<file path="src/rtl/mem_wb_stage.sv">
// ---------------------------------------------------------------------------
// mem_wb_stage
//   Pipeline register and load-return unit between MEM and register-file
//   writeback of the 5-stage RV32I core. Non-load results are written back
//   one cycle after acceptance. A load parks the stage in WAIT, with upstream
//   stalled, until the data-memory response arrives. The addressed
//   byte/halfword/word is then extracted and sign- or zero-extended.
//
//   Optional feature macro: LOAD_TIMEOUT_EN
//     When defined, a load still waiting after TIMEOUT_CYCLES WAIT cycles is
//     abandoned. The stage then produces a non-writing wb pulse with data
//     32'hDEAD_BEEF and a one-cycle load_err pulse. When undefined, WAIT lasts
//     until d_ready and load_err is constant 0.
//
// Ports
//   clk          core clock, rising edge
//   reset_n      asynchronous active-low reset
//   in_valid     MEM stage presents a valid instruction
//   opcode       RV32I opcode of the presented instruction
//   funct3       load width/sign (LB/LH/LW/LBU/LHU; 011/110/111 act as LW)
//   rd           destination register
//   res          ALU result (byte address for loads)
//   load_shift   byte offset within the word
//   d_data_read  data-memory read word
//   d_ready      d_data_read valid this cycle
//   stall_req    upstream must hold (high while in WAIT)
//   wb_valid     one-cycle pulse per retired instruction
//   wb_rd        writeback register
//   wb_data      writeback value
//   wb_we        register-file write enable
//   load_err     one-cycle pulse when a load is abandoned
// ---------------------------------------------------------------------------
module mem_wb_stage #(
  parameter int unsigned TIMEOUT_CYCLES = 255
) (
  input  logic        clk,
  input  logic        reset_n,
  input  logic        in_valid,
  input  logic [6:0]  opcode,
  input  logic [2:0]  funct3,
  input  logic [4:0]  rd,
  input  logic [31:0] res,
  input  logic [1:0]  load_shift,
  input  logic [31:0] d_data_read,
  input  logic        d_ready,
  output logic        stall_req,
  output logic        wb_valid,
  output logic [4:0]  wb_rd,
  output logic [31:0] wb_data,
  output logic        wb_we,
  output logic        load_err
);

  localparam logic [6:0] OPC_LOAD  = 7'b0000011;
  localparam logic [6:0] OPC_OP    = 7'b0110011;
  localparam logic [6:0] OPC_OPIMM = 7'b0010011;
  localparam logic [6:0] OPC_LUI   = 7'b0110111;
  localparam logic [6:0] OPC_AUIPC = 7'b0010111;
  localparam logic [6:0] OPC_JAL   = 7'b1101111;
  localparam logic [6:0] OPC_JALR  = 7'b1100111;

  typedef enum logic [0:0] {
    ST_IDLE = 1'b0,
    ST_WAIT = 1'b1
  } state_t;

  state_t      state_r;
  state_t      state_nxt_s;

  logic [4:0]  lat_rd_r;
  logic [2:0]  lat_funct3_r;
  logic [1:0]  lat_shift_r;

  logic        wb_valid_r;
  logic [4:0]  wb_rd_r;
  logic [31:0] wb_data_r;
  logic        wb_we_r;
  logic        load_err_r;

  logic        wb_valid_nxt_s;
  logic [4:0]  wb_rd_nxt_s;
  logic [31:0] wb_data_nxt_s;
  logic        wb_we_nxt_s;
  logic        load_err_nxt_s;

  logic        accept_load_s;
  logic        timeout_s;

  // Selects and extends the addressed byte/halfword of a load response.
  // A misaligned halfword at offset 3 naturally sees zeros above byte 3.
  function automatic logic [31:0] extract_load(input logic [2:0]  f3,
                                               input logic [1:0]  sh,
                                               input logic [31:0] word);
    logic [31:0] s;
    s = word >> {sh, 3'b000};
    case (f3)
      3'b000:  extract_load = {{24{s[7]}}, s[7:0]};
      3'b001:  extract_load = {{16{s[15]}}, s[15:0]};
      3'b100:  extract_load = {24'h00_0000, s[7:0]};
      3'b101:  extract_load = {16'h0000, s[15:0]};
      default: extract_load = word;
    endcase
  endfunction

  // Opcodes whose result is architecturally written to rd.
  function automatic logic writes_rd(input logic [6:0] op);
    case (op)
      OPC_OP, OPC_OPIMM, OPC_LUI, OPC_AUIPC, OPC_JAL, OPC_JALR: writes_rd = 1'b1;
      default: writes_rd = 1'b0;
    endcase
  endfunction

  // A load is only accepted from IDLE; d_ready in that same cycle is ignored.
  assign accept_load_s = (state_r == ST_IDLE) && in_valid && (opcode == OPC_LOAD);

`ifdef LOAD_TIMEOUT_EN
  localparam int unsigned CNT_W = 16;
  logic [CNT_W-1:0] wait_cnt_r;

  // Counts WAIT cycles without a response; restarts on each accepted load.
  always_ff @(posedge clk or negedge reset_n) begin
    if (!reset_n) begin
      wait_cnt_r <= {CNT_W{1'b0}};
    end else if (accept_load_s) begin
      wait_cnt_r <= {CNT_W{1'b0}};
    end else if ((state_r == ST_WAIT) && !d_ready) begin
      wait_cnt_r <= wait_cnt_r + CNT_W'(1);
    end else begin
      wait_cnt_r <= wait_cnt_r;
    end
  end

  // The count includes the current cycle, so the load is abandoned at the
  // end of the TIMEOUT_CYCLES-th WAIT cycle; a same-cycle d_ready wins.
  assign timeout_s = (state_r == ST_WAIT) && !d_ready &&
                     (wait_cnt_r == CNT_W'(TIMEOUT_CYCLES - 32'd1));
`else
  assign timeout_s = 1'b0;
`endif

  // State register.
  always_ff @(posedge clk or negedge reset_n) begin
    if (!reset_n) begin
      state_r <= ST_IDLE;
    end else begin
      state_r <= state_nxt_s;
    end
  end

  // Next-state decode.
  always_comb begin
    state_nxt_s = state_r;
    case (state_r)
      ST_IDLE: begin
        if (accept_load_s) begin
          state_nxt_s = ST_WAIT;
        end else begin
          state_nxt_s = ST_IDLE;
        end
      end
      ST_WAIT: begin
        if (d_ready || timeout_s) begin
          state_nxt_s = ST_IDLE;
        end else begin
          state_nxt_s = ST_WAIT;
        end
      end
      default: state_nxt_s = ST_IDLE;
    endcase
  end

  // Next values of the writeback registers; rd/data/we hold when no pulse.
  always_comb begin
    wb_valid_nxt_s = 1'b0;
    wb_rd_nxt_s    = wb_rd_r;
    wb_data_nxt_s  = wb_data_r;
    wb_we_nxt_s    = wb_we_r;
    load_err_nxt_s = 1'b0;
    case (state_r)
      ST_IDLE: begin
        if (in_valid && (opcode != OPC_LOAD)) begin
          wb_valid_nxt_s = 1'b1;
          wb_rd_nxt_s    = rd;
          wb_data_nxt_s  = res;
          wb_we_nxt_s    = writes_rd(opcode) && (rd != 5'd0);
        end else begin
          wb_valid_nxt_s = 1'b0;
        end
      end
      ST_WAIT: begin
        if (d_ready) begin
          wb_valid_nxt_s = 1'b1;
          wb_rd_nxt_s    = lat_rd_r;
          wb_data_nxt_s  = extract_load(lat_funct3_r, lat_shift_r, d_data_read);
          wb_we_nxt_s    = (lat_rd_r != 5'd0);
        end else if (timeout_s) begin
          wb_valid_nxt_s = 1'b1;
          wb_rd_nxt_s    = lat_rd_r;
          wb_data_nxt_s  = 32'hDEAD_BEEF;
          wb_we_nxt_s    = 1'b0;
          load_err_nxt_s = 1'b1;
        end else begin
          wb_valid_nxt_s = 1'b0;
        end
      end
      default: begin
        wb_valid_nxt_s = 1'b0;
      end
    endcase
  end

  // Registered writeback outputs.
  always_ff @(posedge clk or negedge reset_n) begin
    if (!reset_n) begin
      wb_valid_r <= 1'b0;
      wb_rd_r    <= 5'd0;
      wb_data_r  <= 32'd0;
      wb_we_r    <= 1'b0;
      load_err_r <= 1'b0;
    end else begin
      wb_valid_r <= wb_valid_nxt_s;
      wb_rd_r    <= wb_rd_nxt_s;
      wb_data_r  <= wb_data_nxt_s;
      wb_we_r    <= wb_we_nxt_s;
      load_err_r <= load_err_nxt_s;
    end
  end

  // Load descriptor captured when the load leaves MEM.
  always_ff @(posedge clk or negedge reset_n) begin
    if (!reset_n) begin
      lat_rd_r     <= 5'd0;
      lat_funct3_r <= 3'd0;
      lat_shift_r  <= 2'd0;
    end else if (accept_load_s) begin
      lat_rd_r     <= rd;
      lat_funct3_r <= funct3;
      lat_shift_r  <= load_shift;
    end else begin
      lat_rd_r     <= lat_rd_r;
      lat_funct3_r <= lat_funct3_r;
      lat_shift_r  <= lat_shift_r;
    end
  end

  assign stall_req = (state_r == ST_WAIT);
  assign wb_valid  = wb_valid_r;
  assign wb_rd     = wb_rd_r;
  assign wb_data   = wb_data_r;
  assign wb_we     = wb_we_r;
  assign load_err  = load_err_r;

endmodule

</file>
<file path="config.mk">
export PLATFORM = asap7
export DESIGN_NAME = mem_wb_stage
export DESIGN_NICKNAME = d
export VERILOG_FILES = /design/src/rtl/mem_wb_stage.sv
export SDC_FILE = /design/constraint.sdc
export NUM_CORES = 1
export LEC_CHECK = 0
export ABC_AREA = 1
export BUFFER_PORTS_ARGS = -buffer_cell BUFx2_ASAP7_75t_R
export CORE_MARGIN = 1
export CORE_UTILIZATION = 54
export CORNER = BC
export DETAILED_ROUTE_END_ITERATION = 10
export PLACE_DENSITY = 0.83
export SKIP_LAST_GASP = 1
export SLEW_MARGIN = 20
export SYNTH_ARGS = -nofsm -noshare
export SYNTH_HDL_FRONTEND = slang
export SYNTH_SLANG_ARGS = --single-unit
</file>
<file path="constraint.sdc">
# times in ps, capacitances in fF
create_clock -name clk -period 227 [get_ports clk]
set_input_delay 34.05 -clock clk [delete_from_list [all_inputs] [get_ports clk]]
set_output_delay 34.05 -clock clk [all_outputs]
set_load 0.5 [all_outputs]
</file>
# == After elaboration in Yosys (flattened, before gate mapping) ==
# Cells that the tools add are included.
# totals
regBits,50
latch_bits,0
memories,0
mem_bits_rw,0
input_bits,85
word_cells,51
output_inout_bits,41
mem_bits_ro,0
# classes
n_div,0
order_cmp,0
reduce_logical,9
n_eq_ne,13
n_bitwise,1
multipliers,0
mux,19
n_addsub,0
n_shift,1
# op_table
op,n
case mux 32 bit (4 select lines),1
2-to-1 mux 32 bit,2
case mux 32 bit (2 select lines),1
right shift 32 x 5 -> 16 bit,1
== test 7 x 5 -> 1 bit (second input constant),2
== test 7 x 6 -> 1 bit (second input constant),2
== test 7 bit (second input constant),2
2-to-1 mux 5 bit,2
case mux 5 bit (2 select lines),1
nonzero test 5 bit,2
2-to-1 mux 1 bit,9
== test 7 x 2 -> 1 bit (second input constant),1
!= test 7 x 2 -> 1 bit (second input constant),1
== test 3 bit (second input constant),2
case mux 1 bit (2 select lines),3
OR reduction 6 bit,1
logical AND 1 bit,4
== test 3 x 1 -> 1 bit (second input constant),1
logical NOT 3 bit,1
!= test 2 x 1 -> 1 bit (second input constant),1
!= test 2 bit (second input constant),1
AND reduction 2 bit,1
NOT 1 bit,1

# == Depth between registers and ports, before layout ==
# Gate-level depths: netlist of run 1.
# depth
word_depth,8
mapped_depth,9
ltp_nobuf,7

# == Worst setup path after synthesis of run 1 ==
# No wires, ideal clock.
# synth_path
path_kind,reg-to-reg
startpoint,register lat_shift_r[1]
endpoint,register wb_data_r[25] (netlist: wb_data[25])
required_ps,211.9
path_stages_with_launch,8
setup_time_ps,15.1
path_buffers,1
synth_period_minus_slack_ps,190.5
slack_ps,36.5
t_arrival_ps,175.4
path_cell_list,DFFASRHQNx1 -> INVx3 -> AND3x1 -> NOR2x1 -> OAI21x1 -> BUFx12f -> NOR2x1 -> OAI21x1
# synth_via
elab_chain_len,4
# synth_lines
element,line_no,text
from (decl),72,logic [1:0] lat_shift_r;
from (signal assigned),238,lat_shift_r <= load_shift;
from (signal assigned),242,lat_shift_r <= lat_shift_r;
right shift 32 x 5 -> 16 bit,95,"s = word >> {sh, 3'b000};"
case mux 32 bit (4 select lines),96,case (f3)
2-to-1 mux 32 bit,191,if (d_ready) begin
case mux 32 bit (2 select lines),179,case (state_r)
to (signal assigned),223,wb_data_r <= wb_data_nxt_s;
to (decl),76,logic [31:0] wb_data_r;
# Every way passes these cells. The select of a mux whose other input is x is not followed.
# A chain may end at the register's enable or synchronous reset.

# == Worst setup path in the final report of run 1 ==
# layout_path
startpoint,register lat_shift_r[0]
endpoint,register wb_data_r[12] (netlist: wb_data[12])
# Same word-level chain as after synthesis.

==> flow_summary_export.csv, run 1 <==
group,metric,value,unit
power,total_power,773,uW
sta,tns,0,ps
worst_setup_path,max_stage_delay,76,ps
routing,ant_nets,0,
die,io_pins,126,
worst_setup_path,cp_data_required_time,256,ps
cts,clockRootBuffer,"BUFx2",
placed_design,place_hpwl,1.03,mm
power,power.switching,304,uW
sta,hold_viol,0,
die,initial_core_util,0.560,
synth,synthCells,474,
grt,first_global_vias,4471,
placed_design,port_buffers,124,
placed_design,gp_congestion,0.543,
routing,wl_m2,412,um
sta,slew_headroom,0.449,
layout,drive_gt1_frac,0.344,
worst_setup_path,cp-start-kind,"flop",
sta,timing.hold.ws,3.05,ps
sta,grt_setup_unrepaired,"false",
power,switching_share,0.393,
layout,syn_to_final_growth,22.9,%
sta,tightest_slew,176,ps
synth,synth_fa_ha_area_frac,0,
worst_setup_path,path_cells,"INVx6 -> NOR2x2 -> NOR2x2 -> OAI21x1 -> NAND2x1 -> OAI21x1 -> AOI21x1",
routing,via_per_inst,6.35,
grt,grt_max_degree,51,
cts,cts_tree,"built",
cts,htree_levels,2,
synth,synthSimpleGateAreaFrac,0.310,
die,placementRows,37,
cts,clock_path_buffers,2,
grt,grt_pass1_wl,2.07,mm
routing,dr.pass1.iters,4,
layout,final_nets,728,
routing,drt_iter0_markers,72,
worst_setup_path,slowest_stage,"DFFASRHQNx1",
routing,drc_errors,0,
routing,drt-total-wl,1.28,mm
power,ir_drop,3600,uV
layout,final_cell_mix,"BUFx2 (131), NAND2x1 (78), OAI21x1 (58)",
synth,yosys.area_share.xor_xnor,0,
cts,cts_buffers,5,
synth,synthesis.area,57.1,um2
power,clkPwrFrac,0.193,
run,drv_cap,0,
power,comb_power_share,0.391,
die,fp.dieW,12.3,um
power,intPower,469,uW
routing,vias,4556,
synth,ys_ff_latch,50,
die,core_area,102,um2
grt,grt.total_usage,0.106,
sta,setup_violations,0,
routing,post_drt_wl_per_cell,1.79,um
outcome,outcome,"finished, final reports clean",
sta,maxSlewViolCount,0,
worst_setup_path,crit_fanout,23,
worst_setup_path,critPathCaptureType,"flop",
worst_setup_path,path_buf_inv,1,
routing,wl_m3,645,um
layout,final_common_cell,"BUFx2",
min_path,hp-class,"primary input to flop",
worst_setup_path,crit_type,"flop to flop",
synth,synth-compound-area-share,0.265,
cts,clock_latency,43,ps
synth,ys_seq_area_frac,0.332,
grt,grt_overflow,0,
die,die_h,12.3,um
power,p_leak,37.6,nW
synth,synth.avg_cell_area,0.120,um2
sta,fin_worst_skew,4.60,ps
cts,clock_sinks,50,
synth,ys_warn_count,1,
die,dieArea,151,um2
worst_setup_path,cp_data_arrival_time,249,ps
synth,yosysUniqueCellTypes,28,
sta,final.period_utilization,0.969,
sta,fmax,4540,MHz
routing,route.m4.wl,151,um
worst_setup_path,crit_family,"flip-flops",
cts,clkTransAtPathRegs,36,ps
sta,period_needed,220,ps
layout,diodes,0,
synth,synth_comb_area_leader,"simple AND/OR/NAND/NOR gates",
power,seq_power_share,0.416,
power,powerDensity,11000,mW/mm2
-- Yosys cell counts (all sizes together) --
cell / count / share of area
NOR3: 3 / 0.0084
OAI22: 2 / 0.0051
NAND3: 1 / 0.0028
AND3: 16 / 0.025
INV: 60 / 0.048
NAND2: 80 / 0.12
OA21: 23 / 0.041
OA22: 4 / 0.010
DFFASRHQN: 50 / 0.33
OAI21: 58 / 0.12
OR2: 22 / 0.034
BUF: 29 / 0.043
TIELO: 1 / 0.00077
AND2: 14 / 0.021
AO21: 28 / 0.043
OR3: 2 / 0.0031
AOI21: 23 / 0.047
AND4: 1 / 0.0018
TIEHI: 1 / 0.00077
NOR2: 56 / 0.090
-- worst register-to-register path: stages (launching register included) --
cell,delay [ps]
DFFASRHQNx1,76
INVx6,30
NOR2x2,16
NOR2x2,11
OAI21x1,13
NAND2x1,35
OAI21x1,14
AOI21x1,11
-- registers in the layout, indices dropped and copies added (netlist names) --
name	flops
stall_req	1
wb_rd	5
lat_funct3_r	3
lat_shift_r	2
wb_valid	1
wb_data	32
wb_we	1
lat_rd_r	5
-- logic make-up (layout without fill, tap and decap cells) --
| kind of cell | after synthesis | in the layout |
|---|---|---|
| buffers and inverters | 89 | 209 |
| AND/OR/NAND/NOR | 195 | 195 |
| AO/OA/AOI/OAI | 138 | 138 |
| other | 2 | 51 |
| flip-flops | 50 | 50 |
-- routing by layer --
metal,vias to the layer above,track usage,share of wire
M1,1784,-,-
M7,-,0,0
M6,0,0,0
M2,2373,0.223,0.32
M5,0,0.0407,0.058
M3,316,0.221,0.50
M4,83,0.0351,0.12
-- final timing paths --
| kind | depth (start not counted) | endpoint | start | slack (ps) |
|---|---|---|---|---|
| max | 7 | wb_data[12] | lat_shift_r[0] | 7 |
| min | 2 | lat_rd_r[1] | rd[1] | 3 |
| max reg2reg | 7 | wb_data[12] | lat_shift_r[0] | 7 |
| min reg2reg | 1 | wb_rd[3] | wb_rd[3] | 38 |
| max in group asynchronous | 1 | wb_data[30] | reset_n | 173 |
| min in group asynchronous | 1 | wb_data[0] | reset_n | 19 |
-- area by class of cell --
| type | count | area [um2] |
|---|---|---|
| Multi-Input combinational cell | 333 | 32.8 |
| Timing Repair Buffer | 142 | 10.7 |
| Tap cell | 74 | 2.16 |
| Clock inverter | 2 | 0.175 |
| Clock buffer | 5 | 0.365 |
| Sequential cell | 50 | 19.0 |
| Tie cell | 51 | 2.23 |
| Fill cell | 571 | 31.8 |
| Inverter | 60 | 2.74 |
-- per-stage QoR --
step	instances	util	instance area [um2]	setup slack, ps
floorplan	523	-	59.2	36.5
global placement	707	0.681	69.4	20.2
detailed placement	707	0.681	69.4	16.2
CTS	715	0.687	70.0	8.11
global route	717	0.688	70.2	0.332
finish	717	0.688	70.2	6.94
-- power groups by stage --
stage               sequential, mW  clock, mW  combinational (mW)
global route                 0.323      0.161               0.317
CTS                          0.321      0.153               0.302
floorplan                    0.324          0               0.211
finish                       0.321      0.149               0.302
detailed placement           0.329          0               0.301
global placement             0.329          0               0.298
-- timing repair --
action | CTS | global route
endpoints found under the setup margin | 1 | 0
endpoints found under the hold margin | 0 | 2
hold buffers | 0 | 2
setup buffers | 1 | 0
gates resized for setup | 0 | 0
No activity file was read; power rests on OpenSTA's default activity.
==> run 2, diff against run 1 <==
--- a/config.mk
+++ b/config.mk
@@ -5,10 +5,9 @@
 export SDC_FILE = /design/constraint.sdc
 export NUM_CORES = 1
 export LEC_CHECK = 0
-export ABC_AREA = 1
 export BUFFER_PORTS_ARGS = -buffer_cell BUFx2_ASAP7_75t_R
 export CORE_MARGIN = 1
-export CORE_UTILIZATION = 54
+export CORE_UTILIZATION = 53
 export CORNER = BC
 export DETAILED_ROUTE_END_ITERATION = 10
 export PLACE_DENSITY = 0.83
==> flow_summary_export.csv, run 2 <==
group,metric,value,unit
synth,synth_top_cell_by_area,"DFFASRHQNx1",
power,total_power,821,uW
sta,final.period_utilization,0.982,
worst_setup_path,crit_type,"flop to flop",
worst_setup_path,crit_family,"simple AND/OR/NAND/NOR gates",
layout,drive_gt1_frac,0.446,
synth,ys_ff_latch,50,
synth,synthDominantCellAreaShare,0.382,
die,initial_core_util,0.547,
power,powerDensity,12700,mW/mm2
grt,grt_max_degree,51,
placed_design,gp_congestion,0.567,
worst_setup_path,cp_data_arrival_time,253,ps
layout,largest_reg_flops,32,
grt,grt.total_usage,0.109,
cts,clock_latency,46,ps
sta,maxSlewViolCount,0,
routing,drt_iter0_markers,134,
grt,grt_pass1_wl,1.93,mm
grt,grt_overflow,0,
min_path,whs_path_depth,3,
worst_setup_path,reg2regPathDepth,7,
cts,clock_sinks,50,
cts,clockRootBuffer,"BUFx2",
cts,clkTransAtPathRegs,40,ps
synth,synthTopCellsByArea,"DFFASRHQNx1 (38%), OA211x2 (9.9%), INVx1 (6.0%)",
die,fp.dieW,11.7,um
power,p_leak,33.8,nW
placed_design,port_buffers,124,
synth,ys_warn_count,1,
die,core_area,90.8,um2
synth,synthCells,377,
min_path,hp-class,"primary input to flop",
worst_setup_path,reg2reg_from,"stall_req",
power,ir_drop,3850,uV
worst_setup_path,path_cells,"BUFx3 -> AND3x4 -> AND5x2 -> OR2x6 -> BUFx3 -> OR3x1 -> AND4x1",
worst_setup_path,cp_num_cells,7,
layout,diodes,0,
run,drv_cap,0,
sta,tightest_slew,181,ps
worst_setup_path,critPathCaptureType,"flop",
routing,post_drt_wl_per_cell,1.95,um
worst_setup_path,cp_data_required_time,257,ps
cts,htree_levels,2,
sta,setup_violations,0,
routing,drc_errors,0,
die,io_pins,126,
layout,syn_to_final_growth,29.9,%
synth,yosysMostFrequentCell,"INVx1",
die,dieArea,136,um2
layout,fillers,502,
die,die_h,11.7,um
sta,slew_headroom,0.435,
sta,hold_viol,0,
layout,final_common_cell,"BUFx2",
worst_setup_path,path_buf_inv,2,
worst_setup_path,startpoint,"stall_req",
synth,synthesis.area,49.7,um2
synth,ys.flop_type,"DFFASRHQNx1",
synth,synth.avg_cell_area,0.132,um2
sta,period_needed,223,ps
routing,vias,4500,
routing,via_per_inst,7.04,
placed_design,place_hpwl,944,um
sta,grt_setup_unrepaired,"true",
die,placementRows,35,
cts,cts_tree,"built",
routing,drt-total-wl,1.25,mm
worst_setup_path,crit_fanout,15,
sta,fmax,4490,MHz
min_path,min-delay-start,"res[29]",
layout,final_cell_mix,"BUFx2 (148), INVx1 (67), DFFASRHQNx1 (50), TIEHIx1 (50), OA211x2 (42)",
routing,dr.pass1.iters,4,
routing,ant_nets,0,
layout,final_nets,653,
synth,ys_seq_area_frac,0.382,
synth,synthArstFlopShare,1.00,
worst_setup_path,max_stage_delay,48,ps
placed_design,dpl.cell_count,610,
synth,synth_common_cells,"INVx1 (68), DFFASRHQNx1 (50), OA211x2 (42), AO21x1 (27), NAND2x1 (23)",
worst_setup_path,slowest_stage,"DFFASRHQNx1",
synth,yosysUniqueCellTypes,39,
cts,clock_path_buffers,2,
grt,first_global_vias,4119,
layout,layout.cells.non_filler,639,
cts,cts_buffers,5,
worst_setup_path,cp-start-kind,"flop",
outcome,outcome,"finished, final reports clean",
worst_setup_path,cp_common_cell,"BUFx3",
sta,fin_worst_skew,7.13,ps
==> run 2: cell count changes after synthesis, sizes merged, moves of 6 or more <==
cell,previous run,this run
OR4,0,9
AND2,14,8
OR2,22,2
NAND2,80,23
AO221,0,6
OR3,2,20
AND3,16,7
NOR2,56,3
INV,60,70
OAI22,2,18
OA211,0,42
OAI21,58,18
AOI21,23,6
==> run 2: tightest hold or removal path: cells and delay by family <==
family | cells | cell delay, ps
buffers and inverters | 1 | 11
AOI/OAI and AO/OA | 2 | 15
==> run 2: stage by stage <==
step	instance area, um2	utilization	worst slack [ps]	TNS (ps)	hold WS, ps
after floorplan	51.8	-	13.9	0	17.1
after global placement	62.0	0.683	23.5	0	38.5
after detailed placement	62.0	0.683	19.8	0	38.7
after CTS	63.1	0.695	1.57	0	0.104
after global routing	64.5	0.710	-0.0688	-0.0688	0.0346
final	64.5	0.710	4.16	0	1.01
==> run 2: worst paths after layout <==
check,slack (ps),endpoint
worst max-delay path,4,wb_data[13]
worst min register to register,38,wb_data[6]
worst max register to register,4,wb_data[13]
max in group asynchronous,167,wb_data[31]
min in group asynchronous,15,wb_data[21]
worst min-delay path,1,wb_data[29]
==> run 2: layout make-up <==
type | count | area (um2) | area share
clock buffer | 6 | 0.598 | 0.00927
clock inverter | 2 | 0.190 | 0.00294
tie | 51 | 2.23 | 0.0346
inverter | 70 | 3.13 | 0.0486
timing repair buffer | 163 | 12.5 | 0.193
sequential | 50 | 19.0 | 0.294
tap | 70 | 2.04 | 0.0316
multi-input combinational | 227 | 24.9 | 0.386
==> run 2: logic make-up after synthesis <==
kind of cell / synth area share
AOI/OAI and AO/OA: 0.345
buffers and inverters: 0.116
DFF: 0.382
other: 0.00176
and+or+nand+nor: 0.156
==> run 2: routing by layer <==
metal / GRT usage / vias to the layer above / routed length [um]
M1: - / 1655 / -
M2: 0.227 / 2332 / 385
M3: 0.221 / 418 / 607
M4: 0.0355 / 95 / 154
M5: 0.0520 / 0 / 101
M6: 0 / 0 / 0
M7: 0 / - / 0
==> run 2: timing repair <==
action,4_1_cts,5_1_grt
hold buffers,0,19
setup endpoints to repair,1,2
setup buffers,1,0
endpoints found under the hold margin,0,19
cloned,1,0
gates resized for setup,3,1
==> run 2: where the power goes <==
part           total [mW]  internal (mW)  switching [mW]
clock               0.185         0.0679           0.117
combinational       0.301          0.154           0.147
sequential          0.335          0.309          0.0261
total               0.821          0.531           0.290
==> run 3, diff against run 2 <==
--- a/config.mk
+++ b/config.mk
@@ -7,10 +7,10 @@
 export LEC_CHECK = 0
 export BUFFER_PORTS_ARGS = -buffer_cell BUFx2_ASAP7_75t_R
 export CORE_MARGIN = 1
-export CORE_UTILIZATION = 53
+export CORE_UTILIZATION = 48
 export CORNER = BC
 export DETAILED_ROUTE_END_ITERATION = 10
-export PLACE_DENSITY = 0.83
+export PLACE_DENSITY = 0.79
 export SKIP_LAST_GASP = 1
 export SLEW_MARGIN = 20
 export SYNTH_ARGS = -nofsm -noshare
==> constraint.sdc (replaced) <==
# times in ps, capacitances in fF
create_clock -name clk -period 190 [get_ports clk]
set_input_delay 28.5 -clock clk [delete_from_list [all_inputs] [get_ports clk]]
set_output_delay 28.5 -clock clk [all_outputs]
set_load 0.5 [all_outputs]
==> flow_summary_export.csv, run 3 (synthesis results as in run 2) <==
group,metric,value,unit
routing,via_per_inst,6.80,
worst_setup_path,reg2regPathDepth,7,
routing,ant_nets,0,
worst_setup_path,cp_data_required_time,221,ps
die,core_area,101,um2
layout,drive_gt1_frac,0.487,
power,powerDensity,14400,mW/mm2
worst_setup_path,critPathCaptureType,"flop",
routing,post_drt_wl_per_cell,1.97,um
worst_setup_path,crit_fanout,8,
worst_setup_path,r2r_end,"wb_data[14]",
sta,grt_setup_unrepaired,"true",
placed_design,gp_congestion,0.569,
routing,wl_m2,424,um
cts,htree_levels,2,
grt,grt_max_degree,51,
run,drv_cap,0,
die,fp.dieW,12.2,um
cts,clock_latency,44,ps
grt,grt_pass1_wl,2.17,mm
placed_design,port_buffers,124,
sta,hold_viol,0,
layout,final_common_cell,"BUFx2",
worst_setup_path,reg2reg_from,"stall_req",
sta,fmax,4970,MHz
sta,setup_violations,41,
outcome,violations,"setup timing",
die,initial_core_util,0.492,
die,placementRows,37,
power,p_leak,39.0,nW
sta,final.period_utilization,1.06,
sta,maxSlewViolCount,0,
worst_setup_path,crit_type,"flop to flop",
min_path,hp-class,"primary input to async pin",
sta,tns,-271,ps
routing,route.m4.wl,167,um
sta,setup_slack,-11.0,ps
routing,vias,4623,
layout,largest_reg_flops,32,
sta,fin_worst_skew,5.20,ps
die,io_pins,126,
sta,slew_headroom,0.711,
layout,diodes,0,
worst_setup_path,cp-start-kind,"flop",
die,dieArea,148,um2
cts,cts_buffers,5,
routing,drc_errors,0,
worst_setup_path,reg2reg_slack,-11,ps
die,die_h,12.2,um
cts,cts_tree,"built",
sta,tightest_slew,92.5,ps
cts,clock_path_buffers,2,
routing,dr.pass1.iters,4,
placed_design,place_hpwl,991,um
layout,final_cell_mix,"BUFx2 (160), INVx1 (66), DFFASRHQNx1 (50), TIEHIx1 (50), OA211x2 (42)",
cts,clockRootBuffer,"BUFx2",
grt,grt_overflow,0,
routing,wl_m3,647,um
layout,final_nets,690,
cts,clock_sinks,50,
routing,drt_iter0_markers,90,
power,ir_drop,4980,uV
outcome,outcome,"finished with violations",
sta,period_needed,201,ps
layout,syn_to_final_growth,40.2,%
grt,grt.total_usage,0.113,
cts,clkTransAtPathRegs,36,ps
power,total_power,1.00,mW
grt,first_global_vias,4594,
routing,drt-total-wl,1.34,mm
worst_setup_path,cp_data_arrival_time,232,ps
==> run 3: changes by cell type in the layout (fill, tap and decap cells not counted), sizes merged <==
cell,delta
OA31,+1
OA22,+1
INV,+2
BUF,+33
==> run 3: metrics by stage <==
step	instance area [um2]	utilization	instances	hold slack [ps]	setup WS (ps)
2_1_floorplan	52.1	-	426	11.6	-15.7
3_3_place_gp	63.7	0.632	626	38.2	0.350
3_5_place_dp	63.7	0.632	626	38.6	-1.60
4_1_cts	69.6	0.690	680	6.95	-6.80
5_1_grt	69.6	0.690	680	1.58	-13.2
6_report	69.6	0.690	680	2.93	-11.0
==> run 3: layout make-up <==
class                      count  area [um2]
sequential                    50        19.0
clock buffer                   6       0.437
fill                         507        31.2
timing repair inverter         2       0.175
tap                           74        2.16
tie                           51        2.23
timing repair buffer         196        16.8
clock inverter                 2       0.160
multi-input combinational    229        25.5
inverter                      70        3.21
==> run 3: power breakdown <==
part	leakage, nW	total (mW)	switching, mW	internal [mW]
sequential	5.91	0.401	0.0318	0.369
combinational	32.7	0.420	0.192	0.228
clock	0.375	0.184	0.134	0.0496
==> run 3: what timing repair did <==
action / 4_1_cts / 5_1_grt
hold endpoints to repair: 58 / 0
setup endpoints to repair: 32 / 45
gates resized for setup: 22 / 2
setup buffers: 9 / 0
hold buffers: 30 / 0
pin swaps: 37 / 1
gates cloned: 7 / 0
==> run 3: per-layer routing <==
layer | track usage | part of all wire | vias to the layer above
M7 | 0 | 0 | -
M6 | 0 | 0 | 0
M3 | 0.226 | 0.48 | 382
M5 | 0.0539 | 0.077 | 2
M2 | 0.244 | 0.32 | 2406
M4 | 0.0305 | 0.12 | 98
M1 | - | - | 1735
==> run 3: worst max-delay path: stages (launching register included) <==
cell         delay, ps
DFFASRHQNx1         48
BUFx3               17
AND3x4              19
AND5x2              24
OR2x6               25
BUFx12f             17
OR3x1               13
AND4x1              20
==> run 3: how the worst max path moves through the flow <==
stage                         from     endpoint  slack (ps)  cells after the start
finish                   stall_req  wb_data[14]         -11                      7
global route             stall_req  wb_data[21]         -13                      8
CTS                      stall_req  wb_data[14]          -7                      7
detailed placement  lat_shift_r[0]  wb_data[14]          -2                      7
global placement    lat_shift_r[0]  wb_data[12]         0.4                      7
floorplan                stall_req     wb_rd[4]         -16                      8
